This design was run with modified .lib files in place of the original ASAP7 PDK's. Gate delays, capacitances and power were changed (see the excerpt below), so these are not the results of the original ASAP7. The PDK's .lef, .gds and wire RC files are unchanged.

`src/rtl/demux64_capture.sv`:
```
// Serial-to-parallel capture: steers single bits into a 64-bit word by select or auto pointer,
// then holds the assembled word (with a written-position mask) until the consumer takes it.
module demux64_capture (
  input  logic        clk,
  input  logic        rst_n,
  input  logic        bit_in,
  input  logic        bit_valid,
  output logic        bit_ready,
  input  logic        use_sel,
  input  logic [5:0]  select,
  input  logic        flush,
  output logic [63:0] word_out,
  output logic [63:0] word_mask,
  output logic        word_valid,
  input  logic        word_ready
);

  localparam int unsigned WordW = 64;
  localparam int unsigned SelW  = 6;

  typedef enum logic {
    ST_FILL = 1'b0,
    ST_HOLD = 1'b1
  } state_e;

  state_e            state_q, state_d;
  logic [WordW-1:0]  word_q, word_d;
  logic [WordW-1:0]  mask_q, mask_d;
  logic [SelW-1:0]   ptr_q, ptr_d;
  logic [SelW-1:0]   idx;
  logic              valid_q, ready_q;

  // Next-state: write-then-decide, so a same-cycle flush sees the bit just written.
  always_comb begin
    state_d = state_q;
    word_d  = word_q;
    mask_d  = mask_q;
    ptr_d   = ptr_q;
    idx     = use_sel ? select : ptr_q;
    case (state_q)
      ST_FILL: begin
        if (bit_valid) begin
          word_d[idx] = bit_in;
          mask_d[idx] = 1'b1;
          if (!use_sel) ptr_d = ptr_q + SelW'(1);
        end
        if ((&mask_d) || (flush && (|mask_d))) state_d = ST_HOLD;
      end
      ST_HOLD: begin
        if (word_ready) begin
          word_d  = '0;
          mask_d  = '0;
          ptr_d   = '0;
          state_d = ST_FILL;
        end
      end
      default: state_d = ST_FILL;
    endcase
  end

  always_ff @(posedge clk) begin
    if (!rst_n) begin
      state_q <= ST_FILL;
      word_q  <= '0;
      mask_q  <= '0;
      ptr_q   <= '0;
      valid_q <= 1'b0;
      ready_q <= 1'b1;
    end else begin
      state_q <= state_d;
      word_q  <= word_d;
      mask_q  <= mask_d;
      ptr_q   <= ptr_d;
      valid_q <= (state_d == ST_HOLD);
      ready_q <= (state_d == ST_FILL);
    end
  end

  // Ready is forced high while reset is asserted; no write can land since reset wins.
  assign bit_ready  = ready_q | ~rst_n;
  assign word_valid = valid_q;
  assign word_out   = word_q;
  assign word_mask  = mask_q;

endmodule

```
`config.mk`:
```
export PLATFORM = asap7
export DESIGN_NAME = demux64_capture
export DESIGN_NICKNAME = d
export VERILOG_FILES = /design/src/rtl/demux64_capture.sv
export SDC_FILE = /design/constraint.sdc
export NUM_CORES = 1
export LEC_CHECK = 0
export BC_NLDM_LIB_FILES = /design/modified/asap7sc7p5t_AO_RVT_FF_nldm_211120.lib /design/modified/asap7sc7p5t_INVBUF_RVT_FF_nldm_220122.lib /design/modified/asap7sc7p5t_OA_RVT_FF_nldm_211120.lib /design/modified/asap7sc7p5t_SIMPLE_RVT_FF_nldm_211120.lib /design/modified/asap7sc7p5t_SEQ_RVT_FF_nldm_220123.lib
export BUFFER_PORTS_ARGS = -buffer_cell BUFx4_ASAP7_75t_R
export CORE_MARGIN = 1.5
export CORE_UTILIZATION = 57
export CORNER = BC
export CTS_BUF_LIST = BUFx16f_ASAP7_75t_R
export CTS_CLUSTER_DIAMETER = 15
export DETAILED_ROUTE_END_ITERATION = 12
export GPL_TIMING_DRIVEN = 0
export PLACE_DENSITY_LB_ADDON = 0.12
export SYNTH_ARGS = -nofsm -noshare
export SYNTH_HDL_FRONTEND = slang
export SYNTH_SLANG_ARGS = --single-unit
export TNS_END_PERCENT = 10
```
`constraint.sdc`:
```
# times in ps, capacitances in fF
create_clock -name clk -period 530 [get_ports clk]
set_input_delay 53 -clock clk [delete_from_list [all_inputs] [get_ports clk]]
set_output_delay 53 -clock clk [all_outputs]
set_load 2 [all_outputs]
```
`asap7_excerpts/config.mk`:
```
# Excerpt of asap7/config.mk
# A value set with ?= is a default, which the design's own settings replace.
export DONT_USE_CELLS          = *x1p*_ASAP7* *xp*_ASAP7*
export DONT_USE_CELLS          += SDF* ICG*
export PLACE_DENSITY ?= 0.60
export MIN_ROUTING_LAYER       ?= M2
export MIN_CLK_ROUTING_LAYER   ?= M4
export MAX_ROUTING_LAYER       ?= M7
```
`asap7_excerpts/tech.lef`:
```
# Excerpt of asap7/lef/asap7_tech_1x_201209.lef
LAYER M1
  TYPE ROUTING ;
  DIRECTION VERTICAL ;
  PITCH 0.036 ;
  WIDTH 0.018 ;
END M1
LAYER M2
  TYPE ROUTING ;
  DIRECTION HORIZONTAL ;
  WIDTH 0.018 ;
  PITCH 0.045 0.036 ;
END M2
LAYER M3
  TYPE ROUTING ;
  DIRECTION VERTICAL ;
  PITCH 0.036 ;
  WIDTH 0.018 ;
END M3
LAYER M4
  TYPE ROUTING ;
  DIRECTION HORIZONTAL ;
  PITCH 0.048 ;
  WIDTH 0.024 ;
END M4
LAYER M5
  TYPE ROUTING ;
  DIRECTION VERTICAL ;
  PITCH 0.048 ;
  WIDTH 0.024 ;
END M5
LAYER M6
  TYPE ROUTING ;
  DIRECTION HORIZONTAL ;
  PITCH 0.064 ;
  WIDTH 0.032 ;
END M6
LAYER M7
  TYPE ROUTING ;
  DIRECTION VERTICAL ;
  PITCH 0.064 ;
  WIDTH 0.032 ;
  TYPE ROUTING ;
  DIRECTION VERTICAL ;
END M7
# Excerpt of asap7/lef/asap7sc7p5t_28_R_1x_220121a.lef
SITE asap7sc7p5t
  CLASS CORE ;
  SIZE 0.054 BY 0.270 ;
END asap7sc7p5t
```
`asap7_excerpts/setRC.tcl`:
```
# Excerpt of asap7/setRC.tcl
# kohm/um and fF/um, for estimates until the routed wires are extracted.
set_layer_rc -layer M2 -resistance 4.62311E-02 -capacitance 1.84542E-01
set_layer_rc -layer M3 -resistance 3.63251E-02 -capacitance 1.53955E-01
set_layer_rc -layer M4 -resistance 2.03083E-02 -capacitance 1.89434E-01
set_layer_rc -layer M5 -resistance 1.93005E-02 -capacitance 1.71593E-01
set_layer_rc -layer M6 -resistance 1.18619E-02 -capacitance 1.76146E-01
set_layer_rc -layer M7 -resistance 1.25311E-02 -capacitance 1.47030E-01
set_wire_rc -signal -resistance 3.23151E-02 -capacitance 1.73323E-01
set_wire_rc -clock -resistance 5.13971E-02 -capacitance 1.44549E-01
```
`asap7_excerpts/modified/cells.lib`:
```
/* modified .lib: these are not the original PDK's values */
/* Excerpt of the modified library that the flow read. Cells: for some kinds of gate, the type with
   the most total area after synthesis. It also covers part of the worst setup path after layout.
   Delay tables are given for some arcs of that path, cut to the rows and columns near its slews and
   loads. Further tables are examples, with their first few index points only. All files have the
   units and conditions of the first. Other cells, attributes and tables are omitted. */
/* /design/modified/asap7sc7p5t_AO_RVT_FF_nldm_211120.lib (modified) */
library (asap7sc7p5t_AO_RVT_FF_nldm_211120) {
  delay_model : table_lookup;
  capacitive_load_unit (1,ff);
  leakage_power_unit : "1pW";
  time_unit : "1ps";
  voltage_unit : "1V";
  nom_voltage : 0.77;
  lu_table_template (delay_template_7x7_x1) {
    variable_1 : input_net_transition;
    variable_2 : total_output_net_capacitance;
  }
  power_lut_template (power_template_7x7_x1) {
    variable_1 : input_transition_time;
    variable_2 : total_output_net_capacitance;
  }
  cell (AO21x1_ASAP7_75t_R) {
    area : 0.08748;
    pin (Y) {
      direction : output;
      function : "(A1 * A2) + (B)";
      max_capacitance : 46.08;
      timing () {
        related_pin : "A2";
        timing_sense : positive_unate;
        timing_type : combinational;
        cell_fall (delay_template_7x7_x1) {
          index_1 ("10, 20, 40, 80");
          index_2 ("0.72, 1.44, 2.88");
          values ( \
            "14.8948, 17.0571, 20.8193", \
            "17.4909, 19.6835, 23.4778", \
            "21.1703, 23.4258, 27.2584", \
            "26.5069, 28.8672, 32.8303" \
          );
        }
      }
    }
    pin (A1) {
      direction : input;
      capacitance : 0.731609;
    }
    pin (A2) {
      direction : input;
      capacitance : 0.748324;
    }
    pin (B) {
      direction : input;
      capacitance : 0.748666;
    }
  }
  cell (AO32x1_ASAP7_75t_R) {
    area : 0.11664;
    leakage_power () {
      value : 58.3555;
    }
    pin (Y) {
      direction : output;
      function : "(A1 * A2 * A3) + (B1 * B2)";
      max_capacitance : 46.08;
      internal_power () {
        related_pin : "B2";
        when : "(!A1 * !A2 * !A3 * B1)";
        rise_power (power_template_7x7_x1) {
          index_1 ("5, 10");
          index_2 ("0.72, 1.44, 2.88");
          values ( \
            "0.136633, 0.141604, 0.147245", \
            "0.132745, 0.137368, 0.142966" \
          );
        }
      }
    }
    pin (A1) {
      direction : input;
      capacitance : 0.656001;
    }
    pin (A2) {
      direction : input;
      capacitance : 0.55429;
    }
    pin (A3) {
      direction : input;
      capacitance : 0.610589;
    }
    pin (B1) {
      direction : input;
      capacitance : 0.573373;
    }
    pin (B2) {
      direction : input;
      capacitance : 0.522845;
    }
  }
  cell (AOI21x1_ASAP7_75t_R) {
    area : 0.11664;
    pin (Y) {
      direction : output;
      function : "(!A1 * !B) + (!A2 * !B)";
      max_capacitance : 23.04;
      timing () {
        related_pin : "A2";
        timing_sense : negative_unate;
        timing_type : combinational;
        cell_rise (delay_template_7x7_x1) {
          index_1 ("10, 20, 40");
          index_2 ("0.36, 0.72");
          values ( \
            "7.76555, 8.77546", \
            "9.39493, 10.5845", \
            "11.7534, 13.1869" \
          );
        }
      }
    }
    pin (A1) {
      direction : input;
      capacitance : 1.46295;
    }
    pin (A2) {
      direction : input;
      capacitance : 1.28593;
    }
    pin (B) {
      direction : input;
      capacitance : 1.46511;
    }
  }
}
/* /design/modified/asap7sc7p5t_INVBUF_RVT_FF_nldm_220122.lib (modified) */
library (asap7sc7p5t_INVBUF_RVT_FF_nldm_211120) {
  lu_table_template (delay_template_7x7_x1) {
    variable_1 : input_net_transition;
    variable_2 : total_output_net_capacitance;
  }
  cell (BUFx2_ASAP7_75t_R) {
    area : 0.0729;
    leakage_power () {
      value : 102.635;
    }
    pin (Y) {
      direction : output;
      function : "A";
      max_capacitance : 92.16;
    }
    pin (A) {
      direction : input;
      capacitance : 0.490486;
    }
  }
  cell (BUFx3_ASAP7_75t_R) {
    area : 0.08748;
    pin (Y) {
      direction : output;
      function : "A";
      max_capacitance : 92.16;
      timing () {
        related_pin : "A";
        timing_sense : positive_unate;
        timing_type : combinational;
        cell_fall (delay_template_7x7_x1) {
          index_1 ("5, 10, 20, 40");
          index_2 ("5.76, 11.52");
          values ( \
            "28.0536, 36.2097", \
            "30.7877, 38.947", \
            "36.0332, 44.2143", \
            "44.2486, 52.5907" \
          );
        }
      }
    }
    pin (A) {
      direction : input;
      capacitance : 0.589486;
    }
  }
  cell (INVx1_ASAP7_75t_R) {
    area : 0.04374;
    leakage_power () {
      value : 36.5301;
    }
    pin (Y) {
      direction : output;
      function : "!A";
      max_capacitance : 46.08;
      timing () {
        related_pin : "A";
        timing_sense : negative_unate;
        timing_type : combinational;
        cell_fall (delay_template_7x7_x1) {
          index_1 ("40, 80");
          index_2 ("1.44, 2.88, 5.76, 11.52");
          values ( \
            "20.9569, 30.0978, 43.8723, 65.8601", \
            "26.6052, 38.6738, 57.3593, 85.3863" \
          );
        }
      }
    }
    pin (A) {
      direction : input;
      capacitance : 0.587996;
    }
  }
}
/* /design/modified/asap7sc7p5t_OA_RVT_FF_nldm_211120.lib (modified) */
library (asap7sc7p5t_OA_RVT_FF_nldm_211120) {
  lu_table_template (delay_template_7x7_x1) {
    variable_1 : input_net_transition;
    variable_2 : total_output_net_capacitance;
  }
  power_lut_template (power_template_7x7_x1) {
    variable_1 : input_transition_time;
    variable_2 : total_output_net_capacitance;
  }
  cell (OA21x2_ASAP7_75t_R) {
    area : 0.10206;
    leakage_power () {
      value : 106.554;
    }
    pin (Y) {
      direction : output;
      function : "(A1 * B) + (A2 * B)";
      max_capacitance : 92.16;
      timing () {
        related_pin : "A1";
        timing_sense : positive_unate;
        timing_type : combinational;
        cell_fall (delay_template_7x7_x1) {
          index_1 ("10, 20, 40, 80");
          index_2 ("1.44, 2.88");
          values ( \
            "16.6112, 18.8932", \
            "18.6343, 20.9093", \
            "21.8324, 24.1813", \
            "26.6898, 29.1651" \
          );
        }
      }
      internal_power () {
        related_pin : "B";
        when : "(!A1 * A2)";
        rise_power (power_template_7x7_x1) {
          index_1 ("5, 10");
          index_2 ("1.44, 2.88");
          values ( \
            "0.137082, 0.143426", \
            "0.133357, 0.13928" \
          );
        }
      }
    }
    pin (A1) {
      direction : input;
      capacitance : 0.60599;
    }
    pin (A2) {
      direction : input;
      capacitance : 0.63552;
    }
    pin (B) {
      direction : input;
      capacitance : 0.623595;
    }
  }
}
/* /design/modified/asap7sc7p5t_SIMPLE_RVT_FF_nldm_211120.lib (modified) */
library (asap7sc7p5t_SIMPLE_RVT_FF_nldm_250407) {
  lu_table_template (delay_template_7x7) {
    variable_1 : input_net_transition;
    variable_2 : total_output_net_capacitance;
  }
  cell (AND2x2_ASAP7_75t_R) {
    area : 0.08748;
    cell_leakage_power : 81.3367;
    leakage_power () {
      value : 81.3367;
    }
    pin (Y) {
      direction : output;
      function : "(A * B)";
      max_capacitance : 92.16;
      timing () {
        related_pin : "A";
        timing_sense : positive_unate;
        timing_type : combinational;
        cell_rise (delay_template_7x7) {
          index_1 ("5, 10, 20");
          index_2 ("1.44, 2.88, 5.76");
          values ( \
            "16.7122, 19.5738, 24.5101", \
            "17.8277, 20.6866, 25.6164", \
            "19.8184, 22.6925, 27.6369" \
          );
        }
      }
    }
    pin (A) {
      direction : input;
      capacitance : 0.63339;
    }
    pin (B) {
      direction : input;
      capacitance : 0.646252;
    }
  }
  cell (NAND2x1_ASAP7_75t_R) {
    area : 0.08748;
    cell_leakage_power : 41.623;
    leakage_power () {
      value : 41.623;
    }
    pin (Y) {
      direction : output;
      function : "(!A) + (!B)";
      max_capacitance : 46.08;
      timing () {
        related_pin : "A";
        timing_sense : negative_unate;
        timing_type : combinational;
        cell_rise (delay_template_7x7) {
          index_1 ("5, 10, 20");
          index_2 ("0.72, 1.44");
          values ( \
            "11.3222, 14.2455", \
            "13.7152, 16.656", \
            "17.9497, 21.4487" \
          );
        }
      }
    }
    pin (A) {
      direction : input;
      capacitance : 0.884764;
    }
    pin (B) {
      direction : input;
      capacitance : 0.886051;
    }
  }
  cell (NOR2x1_ASAP7_75t_R) {
    area : 0.08748;
    cell_leakage_power : 32.111;
    leakage_power () {
      value : 32.111;
    }
    pin (Y) {
      direction : output;
      function : "(!A * !B)";
      max_capacitance : 46.08;
      timing () {
        related_pin : "A";
        timing_sense : negative_unate;
        timing_type : combinational;
        cell_rise (delay_template_7x7) {
          index_1 ("5, 10, 20");
          index_2 ("0.72, 1.44");
          values ( \
            "11.7382, 15.0063", \
            "13.8466, 17.219", \
            "16.5629, 20.5838" \
          );
        }
      }
    }
    pin (A) {
      direction : input;
      capacitance : 0.926024;
    }
    pin (B) {
      direction : input;
      capacitance : 0.938561;
    }
  }
  cell (OR3x1_ASAP7_75t_R) {
    area : 0.08748;
    cell_leakage_power : 60.4296;
    leakage_power () {
      value : 60.4296;
    }
    pin (Y) {
      direction : output;
      function : "(A) + (B) + (C)";
      max_capacitance : 46.08;
    }
    pin (A) {
      direction : input;
      capacitance : 0.699454;
    }
    pin (B) {
      direction : input;
      capacitance : 0.65611;
    }
    pin (C) {
      direction : input;
      capacitance : 0.691507;
    }
  }
  cell (OR5x1_ASAP7_75t_R) {
    area : 0.11664;
    pin (Y) {
      direction : output;
      function : "(A) + (B) + (C) + (D) + (E)";
      max_capacitance : 46.08;
      timing () {
        related_pin : "E";
        timing_sense : positive_unate;
        timing_type : combinational;
        cell_fall (delay_template_7x7) {
          index_1 ("10, 20");
          index_2 ("0.72, 1.44, 2.88");
          values ( \
            "53.044, 58.2382, 66.7047", \
            "55.4292, 60.6275, 69.0822" \
          );
        }
      }
    }
    pin (A) {
      direction : input;
      capacitance : 0.607054;
    }
    pin (B) {
      direction : input;
      capacitance : 0.559051;
    }
    pin (C) {
      direction : input;
      capacitance : 0.556907;
    }
    pin (D) {
      direction : input;
      capacitance : 0.557342;
    }
    pin (E) {
      direction : input;
      capacitance : 0.600964;
    }
  }
}
/* /design/modified/asap7sc7p5t_SEQ_RVT_FF_nldm_220123.lib (modified) */
library (asap7sc7p5t_SEQ_RVT_FF_nldm_220123) {
  lu_table_template (delay_template_7x7) {
    variable_1 : input_net_transition;
    variable_2 : total_output_net_capacitance;
  }
  power_lut_template (passive_power_template_7x1) {
    variable_1 : input_transition_time;
  }
  cell (DFFHQNx1_ASAP7_75t_R) {
    area : 0.2916;
    leakage_power () {
      value : 167.275;
    }
    pin (QN) {
      direction : output;
      function : "IQN";
      max_capacitance : 46.08;
      timing () {
        related_pin : "CLK";
        timing_sense : non_unate;
        timing_type : rising_edge;
        cell_rise (delay_template_7x7) {
          index_1 ("10, 20");
          index_2 ("1.44, 2.88, 5.76");
          values ( \
            "58.3151, 66.549, 80.346", \
            "62.2498, 70.4728, 84.2411" \
          );
        }
      }
    }
    pin (CLK) {
      direction : input;
      capacitance : 0.417608;
      internal_power () {
        when : "(!D * !QN)";
        fall_power (passive_power_template_7x1) {
          index_1 ("5, 10");
          values ( \
            "0.598549, 0.593718" \
          );
        }
      }
    }
    pin (D) {
      direction : input;
      capacitance : 0.49708;
    }
    ff (IQN,IQNN) {
      clocked_on : "CLK";
      next_state : "!D";
    }
  }
}
```
# results with the modified .lib
---- Yosys cells after proc, flatten, opt, wreduce, memory -nomap -nowiden ----
Index checks and enable logic that the tools add are counted.
word-level totals
  memories kept ........................... 0
  RAM bits ................................ 0
  output and inout bits ................... 130
  bits in registers ....................... 136
  input bits .............................. 13
  logic and storage cells ................. 40
  ROM bits ................................ 0
  latch bits .............................. 0
cells by class
  div/mod/pow operators ................... 0
  mux-type cells .......................... 17
  $add $sub $neg .......................... 1
  magnitude comparators ................... 2
  reduce and logical (&&, ||, !) cells .... 7
  $mul .................................... 0
  bitwise operators ....................... 5
  equality and inequality tests ........... 3
  shifts and indexed selects .............. 0
operators with widths
  cell                                                         number
  2-to-1 mux 64 bit                                            4
  case mux 64 bit (2 select lines)                             2
  bitwise mux 64 bit                                           1
  OR 64 bit                                                    1
  AND reduction 64 bit                                         1
  OR reduction 64 bit                                          1
  2-to-1 mux 6 bit                                             4
  case mux 6 bit (2 select lines)                              1
  less-than comparator 6 x 7 -> 1 bit (second input constant)  1
  adder 6 x 1 -> 6 bit (second input constant)                 1
  demux 1 bit (select 6 bit)                                   1
  >= comparator 6 x 1 -> 1 bit (second input constant)         1
  inequality test 2 bit (second input constant)                3
  2-to-1 mux 1 bit                                             3
  NOT 1 bit                                                    3
  AND reduction 3 bit                                          1
  logical AND 1 bit                                            2
  case mux 1 bit (2 select lines)                              1
  AND reduction 2 bit                                          1
  logical OR 1 bit                                             1
  OR 1 bit                                                     1

---- Longest topological paths before layout ----
  depth in word-level cells ............... 14
  gate-level depth with buffers ........... 12

---- Worst setup path before layout ----
No wires, ideal clock.
  path kind ............................... reg-to-reg
  from .................................... register ptr_q[0]
  to ...................................... register valid_q (netlist: word_valid)
  library setup time ...................... 20.4 ps
  setup slack ............................. 120.3 ps
  cell stages (with the launch flop) ...... 11
  arrival ................................. 389.3 ps
  path buffers ............................ 1
  required time ........................... 509.6 ps
  cells stage by stage .................... DFFHQNx1 -> INVx1 -> OR3x1 -> AO21x1 -> BUFx3 -> OA21x2 -> OR4x1 -> OR5x1 -> OR5x1 -> OA31x2 -> AOI21x1
between the ends
  word-level cells in the longest chain between the ends .. 13
  elaborated cells on any way between the ends .. 15
ends and longest elaborated chain
  element                                                                                                    RTL line  RTL
  start, declared                                                                                            29        logic [SelW-1:0] ptr_q, ptr_d;
  start signal, assigned                                                                                     73        ptr_q <= ptr_d;
  2-to-1 mux 6 bit *                                                                                         39        idx = use_sel ? select : ptr_q;
  less-than comparator 6 x 7 -> 1 bit (not written as such) or >= comparator 6 x 1 -> 1 bit (tied branches)  44        mask_d[idx] = 1'b1;
  logical AND 1 bit (not written as such)                                                                    44
  2-to-1 mux 1 bit (not written as such)                                                                     44
  demux 1 bit (select 6 bit) *                                                                               44
  OR 64 bit (no source line) *                                                                               n/a
  2-to-1 mux 64 bit *                                                                                        42        if (bit_valid) begin
  2-to-1 mux 64 bit *                                                                                        40        case (state_q)
  OR reduction 64 bit                                                                                        47        if ((&mask_d) || (flush && (|mask_d))) state_d = ST_HOLD;
  logical AND 1 bit                                                                                          47
  logical OR 1 bit *                                                                                         47
  2-to-1 mux 1 bit *                                                                                         47
  case mux 1 bit (2 select lines) *                                                                          40
  end signal, assigned                                                                                       74        valid_q <= (state_d == ST_HOLD);
  end, declared                                                                                              31        logic valid_q, ready_q;
Every way passes the cells marked *; elsewhere a longest branch is shown, timed or not. The select of a mux whose other input is x is not followed.
A chain may end at the register's enable or synchronous reset.

---- Worst setup path after layout ----
Ends and elaborated chain as after synthesis.

---- Cells and area after synthesis, for the excerpt's cell types ----
instances and area
  cell type         number  total area (um^2)
  DFFHQNx1          136     39.658
  AO32x1            69      8.048
  AOI21x1           68      7.932
  OA21x2            69      7.042
  AND2x2            76      6.648
  INVx1             140     6.124
  OR3x1             69      6.036
  BUFx2             38      2.770
  NAND2x1           26      2.274
  AO21x1            23      2.012
  NOR2x1            11      0.962
  BUFx3             6       0.525
  OR5x1             4       0.467
  other types (21)  71      8.296
  total             806     98.794

---- Slew, load and delay along the final worst setup path ----
Extracted parasitics: loads include the wires, and delays are computed at the effective capacitance, not at the whole load.
start of the path
  path kind ............................... reg-to-reg
  launch clock arrival .................... 74.7 ps
arcs
  cell type  timing arc  edge in and out  input wire delay (ps)  input slew (ps)  fanout  output load (fF)  cell delay (ps)  arrival at the output (ps)
  DFFHQNx1   CLK->QN     rise->rise       0.0                    14.6             6       5.04              78.4             153.2
  INVx1      A->Y        rise->fall       0.6                    59.4             4       3.18              35.9             189.7
  OR3x1      A->Y        fall->fall       0.2                    46.5             2       1.92              51.9             241.8
  AO21x1     A2->Y       fall->fall       0.2                    25.6             2       1.57              21.0             263.0
  BUFx3      A->Y        fall->fall       0.2                    11.7             10      8.20              34.7             297.8
  OA21x2     A1->Y       fall->fall       0.5                    30.0             1       0.71              19.1             317.4
  OR4x1      B->Y        fall->fall       0.1                    6.1              1       1.14              41.9             359.4
  OR5x1      E->Y        fall->fall       0.2                    19.8             1       0.94              56.9             416.5
  OR5x1      C->Y        fall->fall       0.1                    20.3             1       1.11              56.1             472.7
  OA31x2     A2->Y       fall->fall       0.1                    22.0             2       2.50              20.4             493.2
  AOI21x1    A2->Y       fall->rise       0.3                    12.3             1       0.54              8.7              502.3
at the end point
  arrival ................................. 502.3 ps
  required time ........................... 585.6 ps
  setup slack ............................. 83.3 ps

# results with the modified .lib
==> out/metrics.yaml <==
worst-path-buf-inv: 2
report.power.total_uw: 819
fin_nets: 977
synth_cell_type_count: 34
vias: 8792
slew_headroom_pct: 59.2
cts-resized-gates: 0
grt_overflow: 0
setup_viol: 0
routedWlPerCell_um: 2.81
crit_arrival_ps: 502
synth.avg_cell_area_sq_um: 0.123
die_w_um: 16.2
clk_path_buf_depth: 2
drive_above_1_share_pct: 38.9
syn_to_final_growth_pct: 24.7
synth_seq_cells: 136
powerDensity_nw_per_um2: 6650
grt_pass1_vias: 7852
num_antenna_cells: 0
clockRootBuffer: "BUFx16f"
critical_path.max_stage_delay_ps: 78
grt_pass1_wl_mm: 4.43
crit_path_start_kind: "flop"
cts-hold-fix-buffers: 0
leakage_nw: 88.8
final_common_cell: "INVx1"
fin_crit_ps: 447
fin_skew_ps: 9.25
tightest_slew_ps: 131
path_class: "reg -> reg"
max_freq_mhz: 2240
outcome: "finished, final reports clean"
required_ps: 586
hp-class: "in -> reg"
timing.rr.start: "ptr_q[0]"
crit_path_max_fanout: 10
holdCritStartpoint: "flush"
clkLatencyLatePin_ps: 81
cts_setup_buffers: 0
setup-tns-final_ps: 0
drt_iter0_markers: 307
rsz0062_at_grt: "false"
start_util_pct: 58.1
io_pins: 143
cts_tree: "done"
fin_crit_sh_pct: 84.3
die_area_sq_um: 261
portBuffers: 139
dpl.hpwl_mm: 2.25
report.final.slew_viol_count: 0
hold_violations: 0
core-area_sq_um: 170
clock-sinks: 136
slowest_stage: "DFFHQNx1"
gp_congestion: 0.706
syn_area_sq_um: 98.8
seq_area_frac_synth_pct: 40.1
crit_start: "ptr_q[0]"
yosysWarnings: 1
drc_errors: 0
maxCapViolations: 0
cts_max_level: 4
firstDrtPassIters: 4
cts_made_buffers: 17
grt_max_degree: 17
path_clk_slew_ps: 15
avgViaCountPerCell: 8.19
vdd_ir_drop_max_mv: 2.90
final_cell_mix: "INVx1 (142), BUFx4 (139), DFFHQNx1 (136)"
hold_ws_ps: 26.6
synth_fp_nets: 819
drt_wl_total_mm: 3.01
worstPathCellList: "INVx1 -> OR3x1 -> AO21x1 -> BUFx3 -> OA21x2 -> OR4x1 -> OR5x1 -> OR5x1 -> OA31x2 -> AOI21x1"
fillers: 870
grt_use_total_pct: 13.6
fp-row-count: 48
critical_path.most_common_cell: "OR5x1"
crit_path_end_kind: "flop"
synth_cells: 806
ant_nets: 0
crit_family: "simple AND/OR/NAND/NOR gates"
die_h_um: 16.2
## area by class of cell
type / count / area [sq um] / share of cell area [%]
multi-input combinational: 480 / 48.8 / 39.6
sequential: 136 / 39.7 / 32.2
clock inverter: 12 / 0.962 / 0.781
clock buffer: 20 / 6.42 / 5.21
tap: 96 / 2.80 / 2.27
buffer: 48 / 3.99 / 3.24
inverter: 142 / 6.33 / 5.14
timing repair buffer: 139 / 14.2 / 11.5
## metrics by stage
stage | util (%) | cells | setup WS [ps] | instance area, sq um
floorplan | - | 806 | 120 | 98.8
global placement | 68.1 | 1041 | 97.5 | 116
detailed placement | 68.1 | 1041 | 96.0 | 116
CTS | 72.4 | 1073 | 90.1 | 123
global route | 72.4 | 1073 | 78.1 | 123
finish | 72.4 | 1073 | 83.3 | 123
## layer usage
metal | global-route usage, % | wire (um) | vias to the layer above
M1 | - | - | 3109
M2 | 30.0 | 974 | 4519
M3 | 27.2 | 1420 | 992
M4 | 5.24 | 489 | 170
M5 | 3.80 | 125 | 2
M6 | 0 | 0 | 0
M7 | 0 | 0 | -
## cell families (layout without fill, tap and decap cells)
logic type | count (synthesis) | count (layout) | synth area share (%)
flip-flops | 136 | 136 | 40.1
AND/OR/NAND/NOR | 239 | 239 | 22.3
buffers and inverters | 190 | 361 | 10.4
AO/OA/AOI/OAI | 241 | 241 | 27.1
## worst reg2reg max path: stages, from the launching register on
cell	delay, ps
DFFHQNx1	78
INVx1	36
OR3x1	52
AO21x1	21
BUFx3	35
OA21x2	20
OR4x1	42
OR5x1	57
OR5x1	56
OA31x2	21
AOI21x1	9
## sequential cells by signal, summed over array words and instances (netlist names)
register    count
ptr_q           6
word_out       64
ready_q         1
word_mask      64
word_valid      1
## synthesized netlist by cell type
cell type	number	share of area [%]
BUFx12f	1	0.27
AND3x1	6	0.53
DFFHQNx1	136	40
AO21x2	3	0.31
AND4x1	17	1.8
INVx1	140	6.2
OA21x2	69	7.1
OR3x2	1	0.10
AO32x1	69	8.1
OAI21x1	2	0.24
BUFx6f	3	0.44
NAND3x1	3	0.49
AO21x1	23	2.0
OA31x2	1	0.22
AND3x2	1	0.10
OR3x1	69	6.1
NOR2x1	11	0.97
BUFx2	38	2.8
OA22x2	1	0.15
OR2x6	1	0.18
OR2x2	3	0.27
NAND2x1	26	2.3
NAND2x2	2	0.30
AOI211x1	2	0.35
AOI21x1	68	8.0
OA211x2	2	0.24
INVx2	1	0.059
AND5x1	4	0.47
OR4x1	15	1.5
AO31x2	1	0.24
OR5x1	4	0.47
AND2x2	76	6.7
INVx8	1	0.15
BUFx3	6	0.53
## power by group
group,switching [mW],internal (mW)
Sequential,0.00327,0.321
Combinational,0.0698,0.0270
Clock,0.168,0.230
Total,0.241,0.578
## worst paths after layout
path	end	slack, ps	cells past startpoint
setup / recovery	word_valid	83	10
hold / removal	ready_q	27	4
setup reg to reg	word_valid	83	10
hold reg to reg	word_mask[46]	58	1
No activity file was read; power rests on OpenSTA's default activity.
